`src/rtl/pulse_stretch.sv`:
```
// Retriggerable-optional pulse stretcher: a trigger starts a registered pulse of len cycles.
// Optional build macro PULSE_STRETCH_RETRIG_EN lets a trigger while active reload the length.
module pulse_stretch #(
   parameter int unsigned WIDTH = 8
) (
   input  logic             clk,
   input  logic             rst,
   input  logic             trig,
   input  logic [WIDTH-1:0] len,
   output logic             out,
   output logic             done,
   output logic             ovr
);

   typedef enum logic {
      IDLE   = 1'b0,
      ACTIVE = 1'b1
   } state_t;

   localparam logic [WIDTH-1:0] CNT_ONE = WIDTH'(1);

   state_t           state_q, state_d;
   logic [WIDTH-1:0] cnt_q, cnt_d;
   logic             done_q, done_d;
   logic             ovr_q, ovr_d;
   logic             len_ok;

   assign len_ok = (len != '0);

   always_ff @(posedge clk or posedge rst) begin
      if (rst) begin
         state_q <= IDLE;
         cnt_q   <= '0;
         done_q  <= 1'b0;
         ovr_q   <= 1'b0;
      end else begin
         state_q <= state_d;
         cnt_q   <= cnt_d;
         done_q  <= done_d;
         ovr_q   <= ovr_d;
      end
   end

   always_comb begin
      state_d = state_q;
      cnt_d   = cnt_q;
      done_d  = 1'b0;
      ovr_d   = 1'b0;
      case (state_q)
         IDLE: begin
            if (trig && len_ok) begin
               state_d = ACTIVE;
               cnt_d   = len;
            end
         end
         ACTIVE: begin
            cnt_d = cnt_q - CNT_ONE;
            if (cnt_q == CNT_ONE) begin
               state_d = IDLE;
               done_d  = 1'b1;
            end
`ifdef PULSE_STRETCH_RETRIG_EN
            // A reload overrides the expiry decided above, so the pulse never gaps.
            if (trig && len_ok) begin
               state_d = ACTIVE;
               cnt_d   = len;
               done_d  = 1'b0;
            end else begin
               ovr_d = trig;
            end
`else
            ovr_d = trig;
`endif
         end
         default: begin
            state_d = IDLE;
         end
      endcase
   end

   assign out  = (state_q == ACTIVE);
   assign done = done_q;
   assign ovr  = ovr_q;

endmodule

```
`config.mk`:
```
export PLATFORM = asap7
export DESIGN_NAME = pulse_stretch
export DESIGN_NICKNAME = d
export VERILOG_FILES = /design/src/rtl/pulse_stretch.sv
export SDC_FILE = /design/constraint.sdc
export NUM_CORES = 1
export LEC_CHECK = 0
export BUFFER_PORTS_ARGS = -buffer_cell BUFx3_ASAP7_75t_R
export CORE_MARGIN = 1
export CORE_UTILIZATION = 55
export CORNER = BC
export CTS_BUF_LIST = BUFx8_ASAP7_75t_R
export CTS_CLUSTER_SIZE = 20
export DETAILED_ROUTE_END_ITERATION = 10
export PLACE_DENSITY_LB_ADDON = 0.1
export SYNTH_ARGS = -nofsm -noshare
export SYNTH_HDL_FRONTEND = slang
export SYNTH_SLANG_ARGS = --single-unit
```
`constraint.sdc`:
```
# times in ps, capacitances in fF
create_clock -name clk -period 190 [get_ports clk]
set_input_delay 19 -clock clk [delete_from_list [all_inputs] [get_ports clk]]
set_output_delay 19 -clock clk [all_outputs]
set_load 2 [all_outputs]
```
# == Yosys cells after proc, flatten, opt, wreduce, memory -nomap -nowiden ==
# Cells that the tools add are included.
# totals
ff_bits,11
output_inout_bits,3
word_cells,18
# classes
n_addsub,1
eq_ne,2
mux,8
bitwise,1
reduce_logical,2
# ops
operator,n
$pmux W8 S2,1
$eq A8 B1 Y1 const B,1
$mux W8,1
$reduce_bool A8 Y1,1
$sub A8 B1 Y8 const B,1
$mux W1,5
$ne A2 B2 Y1 const B,1
$pmux W1 S2,1
$logic_and A1 B1 Y1,1
$not A1 Y1,1

# == Longest topological paths before layout ==
# Gate-level depths: netlist of run 1.
# logic_depth
word_depth,4
ltp_mapped,6

# == Worst setup path after synthesis of run 1 ==
# OpenSTA, ideal clock, no wires.
# synth_timing
path_type,reg-to-reg
from,register cnt_q[1]
to,register cnt_q[7]
arrival_ps,142.4
t_required_ps,175.2
path_slack_ps,32.9
path_stages_with_launch,5
period_less_slack_ps,157.1
path_cell_list,DFFASRHQNx1 AND5x2 AND4x1 OR3x1 AND3x2
# synth_via
elab_chain_len,2
# synth_lines
element,line_no,source
start: declaration,23,"logic [WIDTH-1:0] cnt_q, cnt_d;"
start signal: assignment,38,cnt_q <= cnt_d;
$sub A8 B1 Y8,57,cnt_d = cnt_q - CNT_ONE;
$pmux W8 S2,49,case (state_q)
# Every way passes these cells.
# A chain may end at the register's enable or synchronous reset.

# == Worst setup path in the final report of run 1 ==
# Same ends and word-level chain as after synthesis.

==> metrics.txt, run 1 <==
fraction of the mapped netlist area in compound gates=24.4%; x dimension of the die=6.21 um; fraction of layout cells with a size suffix above 1=31.9%; number of global-route vias before repair=706; setup repair after global routing missed its margin=false; longest individual stage delay on the worst path=54 ps; worst vdd rail ir drop=4.37 mV; sum of routed wire segments on M2=64 um; share of the clock period used by the worst path=87.3%; ratio of routed vias to standard cells=6.32; critical path class=flop to flop; dominant combinational cell family by area after synthesis=compound AO/OA/AOI/OAI gates; area share of xor/xnor cells in the synthesized design=0%; WP buf/inv=0; P_int=0.147 mW; reported leakage power=7.09 nW; Clock Skews=0.804 ps; standard-cell row count=15; count of buffers inserted at the top-level ports=13; Antenna Cells=0; fraction of the mapped netlist area in simple logic gates=21.4%; GR Util All Layers=6.93%; Ports=14; H-tree depth reported by CTS=1; outcome=finished, violations left; critical path arrival=185 ps; synthesis-to-layout area growth=27.4%; final-report setup violation count=0; Max-Slew Margin vs Limit=79.1%; transition at the pin with the smallest max-transition slack=67.0 ps; clock slew at the register clock pins of the worst setup and hold paths=9 ps; Post CTS Setup Buffer Count=0; sequential-to-total area share from yosys stat=42.8%; Hold WS=-0.0475 ps; area of combinational cells with multiple inputs=4.46 um^2; switching portion of total power=21.9%; number of hold violations in the final report=1; timing-limited maximum frequency=6030 MHz; total negative slack for setup checks=0 ps; Hold/Removal Path Class=primary input to asynchronous set/reset pin; cell chosen for the clock root=BUFx8; pin count of the biggest net entering global routing=13; adder-cell share of the synthesized area=0%; element type at the critical path start=flop; final wirelength=192 um; number of flip-flops and latches in the synthesized netlist=11; data required time of the worst path=209 ps; cell with the largest stage delay on the worst path=DFFASRHQNx1; cts-stage hold buffer count=0; Routed wire per std cell=1.55 um; combined area of all synthesized cells=9.75 um^2; maximum count of clock buffers along a single path=2; Iteration-0 DRC Markers=8; max-capacitance violation count=0; CP delay by family, top=simple AND/OR/NAND/NOR gates; cell count after synthesis=69; time the final worst path needs with I/O delays and setup=166 ps; Total Power Consumption=0.188 mW; maximum fanout along the worst path=6; post-synth cell types=25; M3 WL post-DR=93 um; final estimated routing congestion in global placement=0.486; Switching Power=0.0413 mW; grt ovf=0; first-pass detailed-route iteration total=2; post-detailed-route DRC marker count=0; series of cell instances along the critical path=AND5x2, AND4x1, OR3x1, AND3x2; cells resized by post-CTS repair=0; power share of the clock group=55.8%; CORE AREA=16.8 um^2; count of yosys warnings during synthesis=1; DIE HEIGHT=6.21 um; area used by sequential logic in the layout=4.17 um^2; Logic pwr share=8.1%; global-route wire length before repair=311 um; wire length on M4=23 um; number of routed nets with antenna violations=0; count of filler cells inserted in the layout=86; pwr dens=15100 nW/um^2; sequential share of power=36.0%; violated checks=hold timing; endpoint class of the critical path=flop; initial standard-cell utilization of the core=57.9%; DP Wirelength=141 um; total number of clock tree sinks=11; synthesized area divided by synthesized cell count=0.141 um^2; total CTS buffers=3; Die ar.=38.6 um^2; source-to-sink clock delay at the later pin of the worst-skew pair=32 ps; Vias=784; Final Max Tran Viols=0; nets=106; TritonCTS clock tree=done
==> synthesized netlist by cell type <==
library cell  instances  area, um^2
AO221x1               1       0.146
BUFx4f                2       0.233
AOI21x1               2       0.233
OR4x1                 3       0.306
AO221x2               2       0.321
NAND2x1               1      0.0875
AO21x1                7       0.612
INVx3                 1      0.0729
INVx1                11       0.481
AND2x2                1      0.0875
NOR2x1                4       0.350
TIEHIx1               1      0.0437
AND5x2                1       0.292
AO32x1                2       0.233
AO222x2               1       0.175
AND4x1                5       0.510
OR3x1                 2       0.175
AND3x2                1       0.102
DFFASRHQNx1          11        4.17
AO21x2                2       0.204
OA211x2               2       0.233
AND3x1                2       0.175
OAI21x1               1       0.117
OA21x2                1       0.102
BUFx6f                2       0.292
==> power groups by stage <==
stage,Clock [mW],Combinational [mW],Sequential (mW)
after floorplan,0,0.00598,0.0690
after global placement,0,0.0150,0.0690
after detailed placement,0,0.0151,0.0690
after CTS,0.105,0.0152,0.0678
after global routing,0.109,0.0160,0.0678
final,0.105,0.0153,0.0678
==> stage by stage <==
step | instance area (um^2) | setup WS [ps] | hold WS (ps) | instances | util, %
after floorplan | 10.2 | 32.9 | 18.6 | 79 | -
after CTS | 12.4 | 25.1 | 0.420 | 124 | 73.8
after detailed placement | 11.9 | 28.1 | 33.5 | 120 | 70.4
after global routing | 12.4 | 19.7 | 1.42 | 124 | 73.8
final | 12.4 | 24.1 | -0.0475 | 124 | 73.8
after global placement | 11.9 | 29.6 | 32.7 | 120 | 70.4
==> worst paths after layout <==
path	start	endpoint	slack, ps	cells after the start
worst min-delay path	rst	cnt_q[7]$_DFFE_PP0P_	-0.05	2
worst max register to register	cnt_q[1]$_DFFE_PP0P_	cnt_q[7]$_DFFE_PP0P_	24	4
min in group clk	trig	ovr$_DFF_PP0_	2	2
max in group asynchronous	rst	cnt_q[2]$_DFFE_PP0P_	179	2
worst min register to register	cnt_q[7]$_DFFE_PP0P_	done$_DFF_PP0_	60	2
worst max-delay path	cnt_q[1]$_DFFE_PP0P_	cnt_q[7]$_DFFE_PP0P_	24	4
==> sequential cells by signal (all words and copies together) (netlist names) <==
signal,cells
out,1
ovr,1
done,1
cnt_q,8
==> final cells by class <==
class	instances	share of cell area, %
Multi-Input combinational cell	41	35.9
Sequential cell	11	33.6
Timing Repair Buffer	15	10.6
Tap cell	30	7.04
Inverter	12	4.46
Clock buffer	3	4.23
Tie cell	11	3.87
Clock inverter	1	0.352
==> logic make-up after synthesis <==
group,after synthesis
AND/OR/NAND/NOR,20
flip-flops,11
buffers and inverters,16
AO/OA/AOI/OAI,21
other,1
==> cells in the final DEF, fill, tap and decap left out, drive strengths merged, types with 3 or more instances in the layout <==
master     count
BUF           18
INV           13
DFFASRHQN     11
TIEHI         11
AO21           9
AND4           5
NOR2           4
OR4            3
AO221          3
AND3           3
==> layer usage <==
layer	vias up	part of all wire [%]	global-route usage, %
M2	421	33	14.4
M3	62	48	13.4
M4	13	12	2.46
M6	0	0	0
M5	0	5.7	3.84
M7	-	0	0
M1	288	-	-
Power figures use the tool's default switching activity.
==> run 2: changes to the inputs <==
--- a/config.mk
+++ b/config.mk
@@ -5,7 +5,8 @@
 export SDC_FILE = /design/constraint.sdc
 export NUM_CORES = 1
 export LEC_CHECK = 0
-export BUFFER_PORTS_ARGS = -buffer_cell BUFx3_ASAP7_75t_R
+export ABC_AREA = 1
+export BUFFER_PORTS_ARGS = -buffer_cell BUFx2_ASAP7_75t_R
 export CORE_MARGIN = 1
 export CORE_UTILIZATION = 55
 export CORNER = BC
@@ -16,3 +17,4 @@
 export SYNTH_ARGS = -nofsm -noshare
 export SYNTH_HDL_FRONTEND = slang
 export SYNTH_SLANG_ARGS = --single-unit
+export TNS_END_PERCENT = 30
==> run 2 against run 1 <==
Net effect: the flow now finishes without violations; wire length up 5.2%; combinational power increased by 13%; sequential power shrank 3.7%; worst hold slack gained 0.53 ps; critical endpoint is now out; flip-flop and latch count unchanged; die area up 18%; via count grew 7.5%; synthesized area increased by 28%; global-route usage shrank 0.49 points.
==> metrics.txt, run 2 <==
outcome=complete, no violations; synthesized area divided by synthesized cell count=0.138 um^2 (-2.2%); setup ws final=20.0 ps (-4.00 ps); number of hold violations in the final report=0 (-1); cell count after synthesis=90 (+30%); share of the clock period used by the worst path=89.4% (+2.1 points); worst hold path endpoint=ovr$_DFF_PP0_; transition at the pin with the smallest max-transition slack=72.7 ps (+5.65 ps); Die ar.=45.6 um^2 (+18%); sum of routed wire segments on M2=70 um (+9.4%); Logic pwr share=9.2% (+1.1 points); setup repair after global routing missed its margin=false; count of filler cells inserted in the layout=114 (+33%); CORE AREA=21.6 um^2 (+28%); number of routed nets with antenna violations=0 (unchanged); critical path arrival=151 ps (-34 ps); H-tree depth reported by CTS=1 (unchanged); longest individual stage delay on the worst path=69 ps (+15 ps); first-pass detailed-route iteration total=2 (unchanged); nets=130 (+23%); timing-limited maximum frequency=5880 MHz (-2.4%); dominant register cell in the synthesized netlist=DFFASRHQNx1; main area contributors after synthesis=DFFASRHQNx1 (34%), NAND3x1 (15%), NAND2x1 (9.8%), OAI21x1 (6.6%), NOR2x1 (4.9%); TritonCTS clock tree=done; series of cell instances along the critical path=INVx4, BUFx2; maximum fanout along the worst path=9 (+3); hold_sp=trig; total number of clock tree sinks=11 (unchanged); endpoint of the most critical register-to-register path=cnt_q[7]$_DFFE_PP0P_; source-to-sink clock delay at the later pin of the worst-skew pair=32 ps (about the same); Antenna Cells=0 (unchanged); grt ovf=0 (unchanged); x dimension of the die=6.76 um (+8.8%); post-synth cell types=20 (-20%); standard-cell row count=17 (+2); M3 WL post-DR=103 um (+11%); Max-Slew Margin vs Limit=77.3% (-1.8 points); cells resized by post-CTS repair=0 (unchanged); ratio of routed vias to standard cells=5.55 (-12%); Routed wire per std cell=1.33 um (-14%); maximum count of clock buffers along a single path=2 (unchanged); flip-flop count of the largest register after layout=8 (unchanged); Switching Power=0.0437 mW (+5.8%); time the final worst path needs with I/O delays and setup=170 ps (+4.00 ps); total negative slack for setup checks=0 ps (unchanged); critical path class=flop to primary output; element type at the critical path start=flop; highest signal layer in the routed design=M5; pin count of the biggest net entering global routing=12 (-1); GR Util All Layers=6.44% (-0.49 points); most used cells in the layout excluding fill and tap cells=NAND2x1 (14), BUFx2 (13), INVx1 (12), NAND3x1 (12); final wirelength=202 um (+5.2%); DP Wirelength=162 um (+15%); combined area of all synthesized cells=12.4 um^2 (+28%); pwr dens=12200 nW/um^2 (-19%); most common cell in the netlist=NAND2x1; number of flip-flops and latches in the synthesized netlist=11 (unchanged); most common cell after layout, fill and taps aside=NAND2x1; Post CTS Setup Buffer Count=0 (unchanged); reg-to-reg slack, setup=27 ps (+3 ps); Hold WS=0.487 ps (+0.534 ps); post-detailed-route DRC marker count=0 (unchanged); ranking of synthesized cells by instance count=NAND2x1 (14), NAND3x1 (12), DFFASRHQNx1 (11), INVx1 (11); number of cells on the worst hold path=2; clock slew at the register clock pins of the worst setup and hold paths=9 ps (about the same); power share of the clock group=55.9% (about the same); total cell area at the placement stage=14.7 um^2 (+24%); Final Max Tran Viols=0 (unchanged); final-report setup violation count=0 (unchanged); Clock Skews=0.765 ps (-0.0384 ps); total CTS buffers=3 (unchanged); area share of the leading cell type in the synthesized netlist=33.5% (-9.2 points); register with the highest flop count=cnt_q; Vias=843 (+7.5%); endpoint class of the critical path=primary output; wire length on M4=13 um (-43%); reg-to-reg critical path startpoint=cnt_q[1]$_DFFE_PP0P_; synthesis-to-layout area growth=23.1%; P_int=0.144 mW (-2.2%); final estimated routing congestion in global placement=0.493 (+1.5%); global-route wire length before repair=352 um (+13%); Hold/Removal Path Class=primary input to flop; cell with the largest stage delay on the worst path=DFFASRHQNx1; sequential-to-total area share from yosys stat=33.5% (-9.2 points); initial standard-cell utilization of the core=57.7% (-0.25 points); Total Power Consumption=0.187 mW (-0.48%); Ports=14 (unchanged); post-route cell area=15.3 um^2 (+23%); cell chosen for the clock root=BUFx8; sequential share of power=34.9% (-1.1 points); Placement Setup Slack=28.8 ps (+0.699 ps); DIE HEIGHT=6.76 um (+8.8%); FFs w/ async S/R, synth=100% (unchanged); max-capacitance violation count=0 (unchanged); number of global-route vias before repair=820 (+16%); Iteration-0 DRC Markers=16 (+8); data required time of the worst path=171 ps (-38 ps); switching portion of total power=23.3% (+1.4 points); cts-stage hold buffer count=0 (unchanged); fraction of layout cells with a size suffix above 1=29.7% (-2.3 points); count of buffers inserted at the top-level ports=13 (unchanged); worst vdd rail ir drop=4.99 mV (+14%); reported leakage power=9.06 nW (+28%); count of yosys warnings during synthesis=1 (unchanged); length in cells of the worst reg-to-reg path=7 (+3); post-synthesis cell type with the largest combined area=DFFASRHQNx1
==> run 2: cell count changes in the layout (fill, tap and decap cells not counted), moves of 4 or more <==
cell,previous run,this run
AND4x1,5,0
NAND2x1,1,14
AO21x1,7,2
NAND2x2,0,4
BUFx3,15,4
BUFx2,0,13
NAND3x1,0,12
OAI21x1,1,7
==> run 2: cell families after synthesis <==
group	count (synthesis)	synth area share [%]
xor+xnor	1	1.29
flops	11	33.5
other cells	1	0.352
buf+inv	16	8.56
simple gates	47	43.6
compound gates	14	12.7
==> run 2: layer usage <==
layer,up-vias,track usage (%)
M7,-,0
M6,0,0
M5,0,3.94
M4,15,1.92
M3,42,12.8
M2,461,13.0
M1,325,-
==> run 2: layout make-up <==
type	instances	area, um^2	share of cell area (%)
Sequential cell	11	4.17	27.2
Inverter	13	0.642	4.19
Clock buffer	3	0.525	3.43
Multi-Input combinational cell	62	7.16	46.8
Timing Repair Buffer	17	1.30	8.48
Tie cell	11	0.481	3.14
Clock inverter	1	0.0437	0.286
Tap cell	34	0.991	6.48
==> run 2: worst max-delay path by stage <==
stage / start / end
2_1_floorplan: cnt_q[0]$_DFFE_PP0P_ / cnt_q[7]$_DFFE_PP0P_
3_3_place_gp: cnt_q[1]$_DFFE_PP0P_ / cnt_q[7]$_DFFE_PP0P_
3_5_place_dp: cnt_q[1]$_DFFE_PP0P_ / cnt_q[7]$_DFFE_PP0P_
4_1_cts: out$_DFF_PP0_ / out
5_1_grt: out$_DFF_PP0_ / out
6_report: out$_DFF_PP0_ / out
==> run 2: critical path: cells and delay by family (launching register included) <==
family                 cells  cell delay [ps]
buffers and inverters      2               46
DFF                        1               69
==> run 2: metrics by stage <==
stage	instances	utilization [%]
finish	152	71.0
global route	152	71.0
CTS	152	71.0
detailed placement	148	68.4
global placement	148	68.4
floorplan	100	-
==> run 2: power by group through the flow <==
stage               combinational (mW)  clock, mW  sequential [mW]
CTS                             0.0173      0.105           0.0653
global route                    0.0183      0.107           0.0653
global placement                0.0170          0           0.0664
detailed placement              0.0173          0           0.0665
floorplan                      0.00969          0           0.0664
finish                          0.0173      0.105           0.0653
==> run 3: changes to the inputs <==
--- a/config.mk
+++ b/config.mk
@@ -5,7 +5,6 @@
 export SDC_FILE = /design/constraint.sdc
 export NUM_CORES = 1
 export LEC_CHECK = 0
-export ABC_AREA = 1
 export BUFFER_PORTS_ARGS = -buffer_cell BUFx2_ASAP7_75t_R
 export CORE_MARGIN = 1
 export CORE_UTILIZATION = 55
==> run 3 against run 2 <==
Net effect: sequential share of layout area up 6.9 points; flip-flop and latch count unchanged; register-to-register slack worse by 3 ps; highest routed layer unchanged; first-iteration DRC count down 94%; clock skew about the same; critical path type is now flop to flop; clock power about the same; sequential power up 4.0%.
==> metrics.txt, run 3 (synthesized netlist as in run 1, its figures left out) <==
count of buffers inserted at the top-level ports=13 (unchanged); H-tree depth reported by CTS=1 (unchanged); most common cell after layout, fill and taps aside=BUFx2; reported leakage power=6.77 nW (-25%); pin count of the biggest net entering global routing=13 (+1); DIE HEIGHT=6.21 um (-8.1%); data required time of the worst path=209 ps (+38 ps); final-report setup violation count=0 (unchanged); M3 WL post-DR=92 um (-11%); TritonCTS clock tree=done; time the final worst path needs with I/O delays and setup=166 ps (-4.31 ps); Max-Slew Margin vs Limit=79.4% (+2.1 points); standard-cell row count=15 (-2); global-route wire length before repair=294 um (-16%); setup repair after global routing missed its margin=false; maximum count of clock buffers along a single path=2 (unchanged); post-detailed-route DRC marker count=0 (unchanged); first-pass detailed-route iteration total=2 (unchanged); sum of routed wire segments on M2=62 um (-11%); timing-limited maximum frequency=6040 MHz (+2.6%); source-to-sink clock delay at the later pin of the worst-skew pair=32 ps (about the same); x dimension of the die=6.21 um (-8.1%); startpoint of the most critical setup path=cnt_q[1]$_DFFE_PP0P_; DP Wirelength=141 um (-13%); worst vdd rail ir drop=3.84 mV (-23%); most used cells in the layout excluding fill and tap cells=BUFx2 (13), INVx1 (12), DFFASRHQNx1 (11), TIEHIx1 (11), AO21x1 (7); Ports=14 (unchanged); Placement Setup Slack=28.1 ps (-0.657 ps); final estimated routing congestion in global placement=0.493 (about the same); pwr dens=15100 nW/um^2 (+24%); reg-to-reg critical path startpoint=cnt_q[1]$_DFFE_PP0P_; number of hold violations in the final report=0 (unchanged); reg-to-reg slack, setup=24 ps (-3 ps); Clock Skews=0.807 ps (+0.0416 ps); outcome=complete, no violations; Routed wire per std cell=1.50 um (+13%); element type at the critical path start=flop; maximum fanout along the worst path=6 (-3); post-route cell area=12.2 um^2 (-20%); Vias=756 (-10%); Die ar.=38.6 um^2 (-15%); grt ovf=0 (unchanged); max-capacitance violation count=0 (unchanged); endpoint class of the critical path=flop; nets=106 (-18%); Final Max Tran Viols=0 (unchanged); total number of clock tree sinks=11 (unchanged); Iteration-0 DRC Markers=1 (-15); cts-stage hold buffer count=0 (unchanged); initial standard-cell utilization of the core=57.9% (+0.25 points); cell chosen for the clock root=BUFx8; GR Util All Layers=6.60% (+0.16 points); critical path arrival=184 ps (+33 ps); setup ws final=24.4 ps (+4.31 ps); CORE AREA=16.8 um^2 (-22%); ratio of routed vias to standard cells=6.10 (+9.9%); total negative slack for setup checks=0 ps (unchanged); register with the highest flop count=cnt_q; flip-flop count of the largest register after layout=8 (unchanged); Post CTS Setup Buffer Count=0 (unchanged); total cell area at the placement stage=11.7 um^2 (-21%); critical path class=flop to flop; total CTS buffers=3 (unchanged); Antenna Cells=0 (unchanged); transition at the pin with the smallest max-transition slack=66.0 ps (-6.68 ps); fraction of layout cells with a size suffix above 1=31.9% (+2.3 points); Hold/Removal Path Class=primary input to asynchronous set/reset pin; highest signal layer in the routed design=M5; final wirelength=186 um (-7.9%); synthesis-to-layout area growth=25.4%; number of global-route vias before repair=716 (-13%); cells resized by post-CTS repair=0 (unchanged); wire length on M4=20 um (+54%); number of routed nets with antenna violations=0 (unchanged); clock slew at the register clock pins of the worst setup and hold paths=9 ps (about the same); share of the clock period used by the worst path=87.2% (-2.3 points)
-- run 3: cell types whose count changed in the layout (fill, tap and decap cells not counted), sizes merged, moves of 2 or more --
cell,change
AND2,-3
AND4,+5
AO21,+7
AO221,+3
AO32,+2
AOI21,-3
BUF,-2
NAND2,-17
NAND3,-12
NOR2,-6
OA211,+2
OAI21,-6
OR3,+2
OR4,+3
-- run 3: stage by stage --
stage | power [mW] | instances | hold slack (ps) | util (%)
3_3_place_gp | 0.0822 | 120 | 33.6 | 69.3
5_1_grt | 0.189 | 124 | 2.45 | 72.6
6_report | 0.185 | 124 | 0.628 | 72.6
4_1_cts | 0.186 | 124 | 0.970 | 72.6
3_5_place_dp | 0.0822 | 120 | 34.1 | 69.3
2_1_floorplan | 0.0750 | 79 | 18.6 | -
-- run 3: metal layers --
layer / up-vias / track usage [%]
M4: 15 / 2.34
M7: - / 0
M3: 53 / 12.9
M1: 288 / -
M5: 0 / 3.96
M6: 0 / 0
M2: 400 / 13.2
-- run 3: final timing paths --
kind,to,cells after the start
min reg2reg,done$_DFF_PP0_,2
min,cnt_q[6]$_DFFE_PP0P_,2
min in group clk,ovr$_DFF_PP0_,2
max reg2reg,cnt_q[7]$_DFFE_PP0P_,4
max in group asynchronous,cnt_q[1]$_DFFE_PP0P_,2
max,cnt_q[7]$_DFFE_PP0P_,4
-- run 3: critical path, cell delays in order (launching register included) --
cell         delay (ps)
DFFASRHQNx1          53
AND5x2               39
AND4x1               26
OR3x1                14
AND3x2               19
-- run 3: layout make-up --
type	count	area, um^2
fillers	92	4.61
clock buffers	3	0.525
multi-input cells	41	4.46
flip-flops and latches	11	4.17
tie cells	11	0.481
well taps	30	0.875
clock inverters	1	0.0437
inverters	12	0.554
repair buffers	15	1.12
-- run 3: power breakdown --
group / switching [mW] / internal [mW] / total [mW]
clock: 0.0312 / 0.0724 / 0.104
sequential: 0.000116 / 0.0677 / 0.0679
combinational: 0.00846 / 0.00489 / 0.0134
total: 0.0398 / 0.145 / 0.185
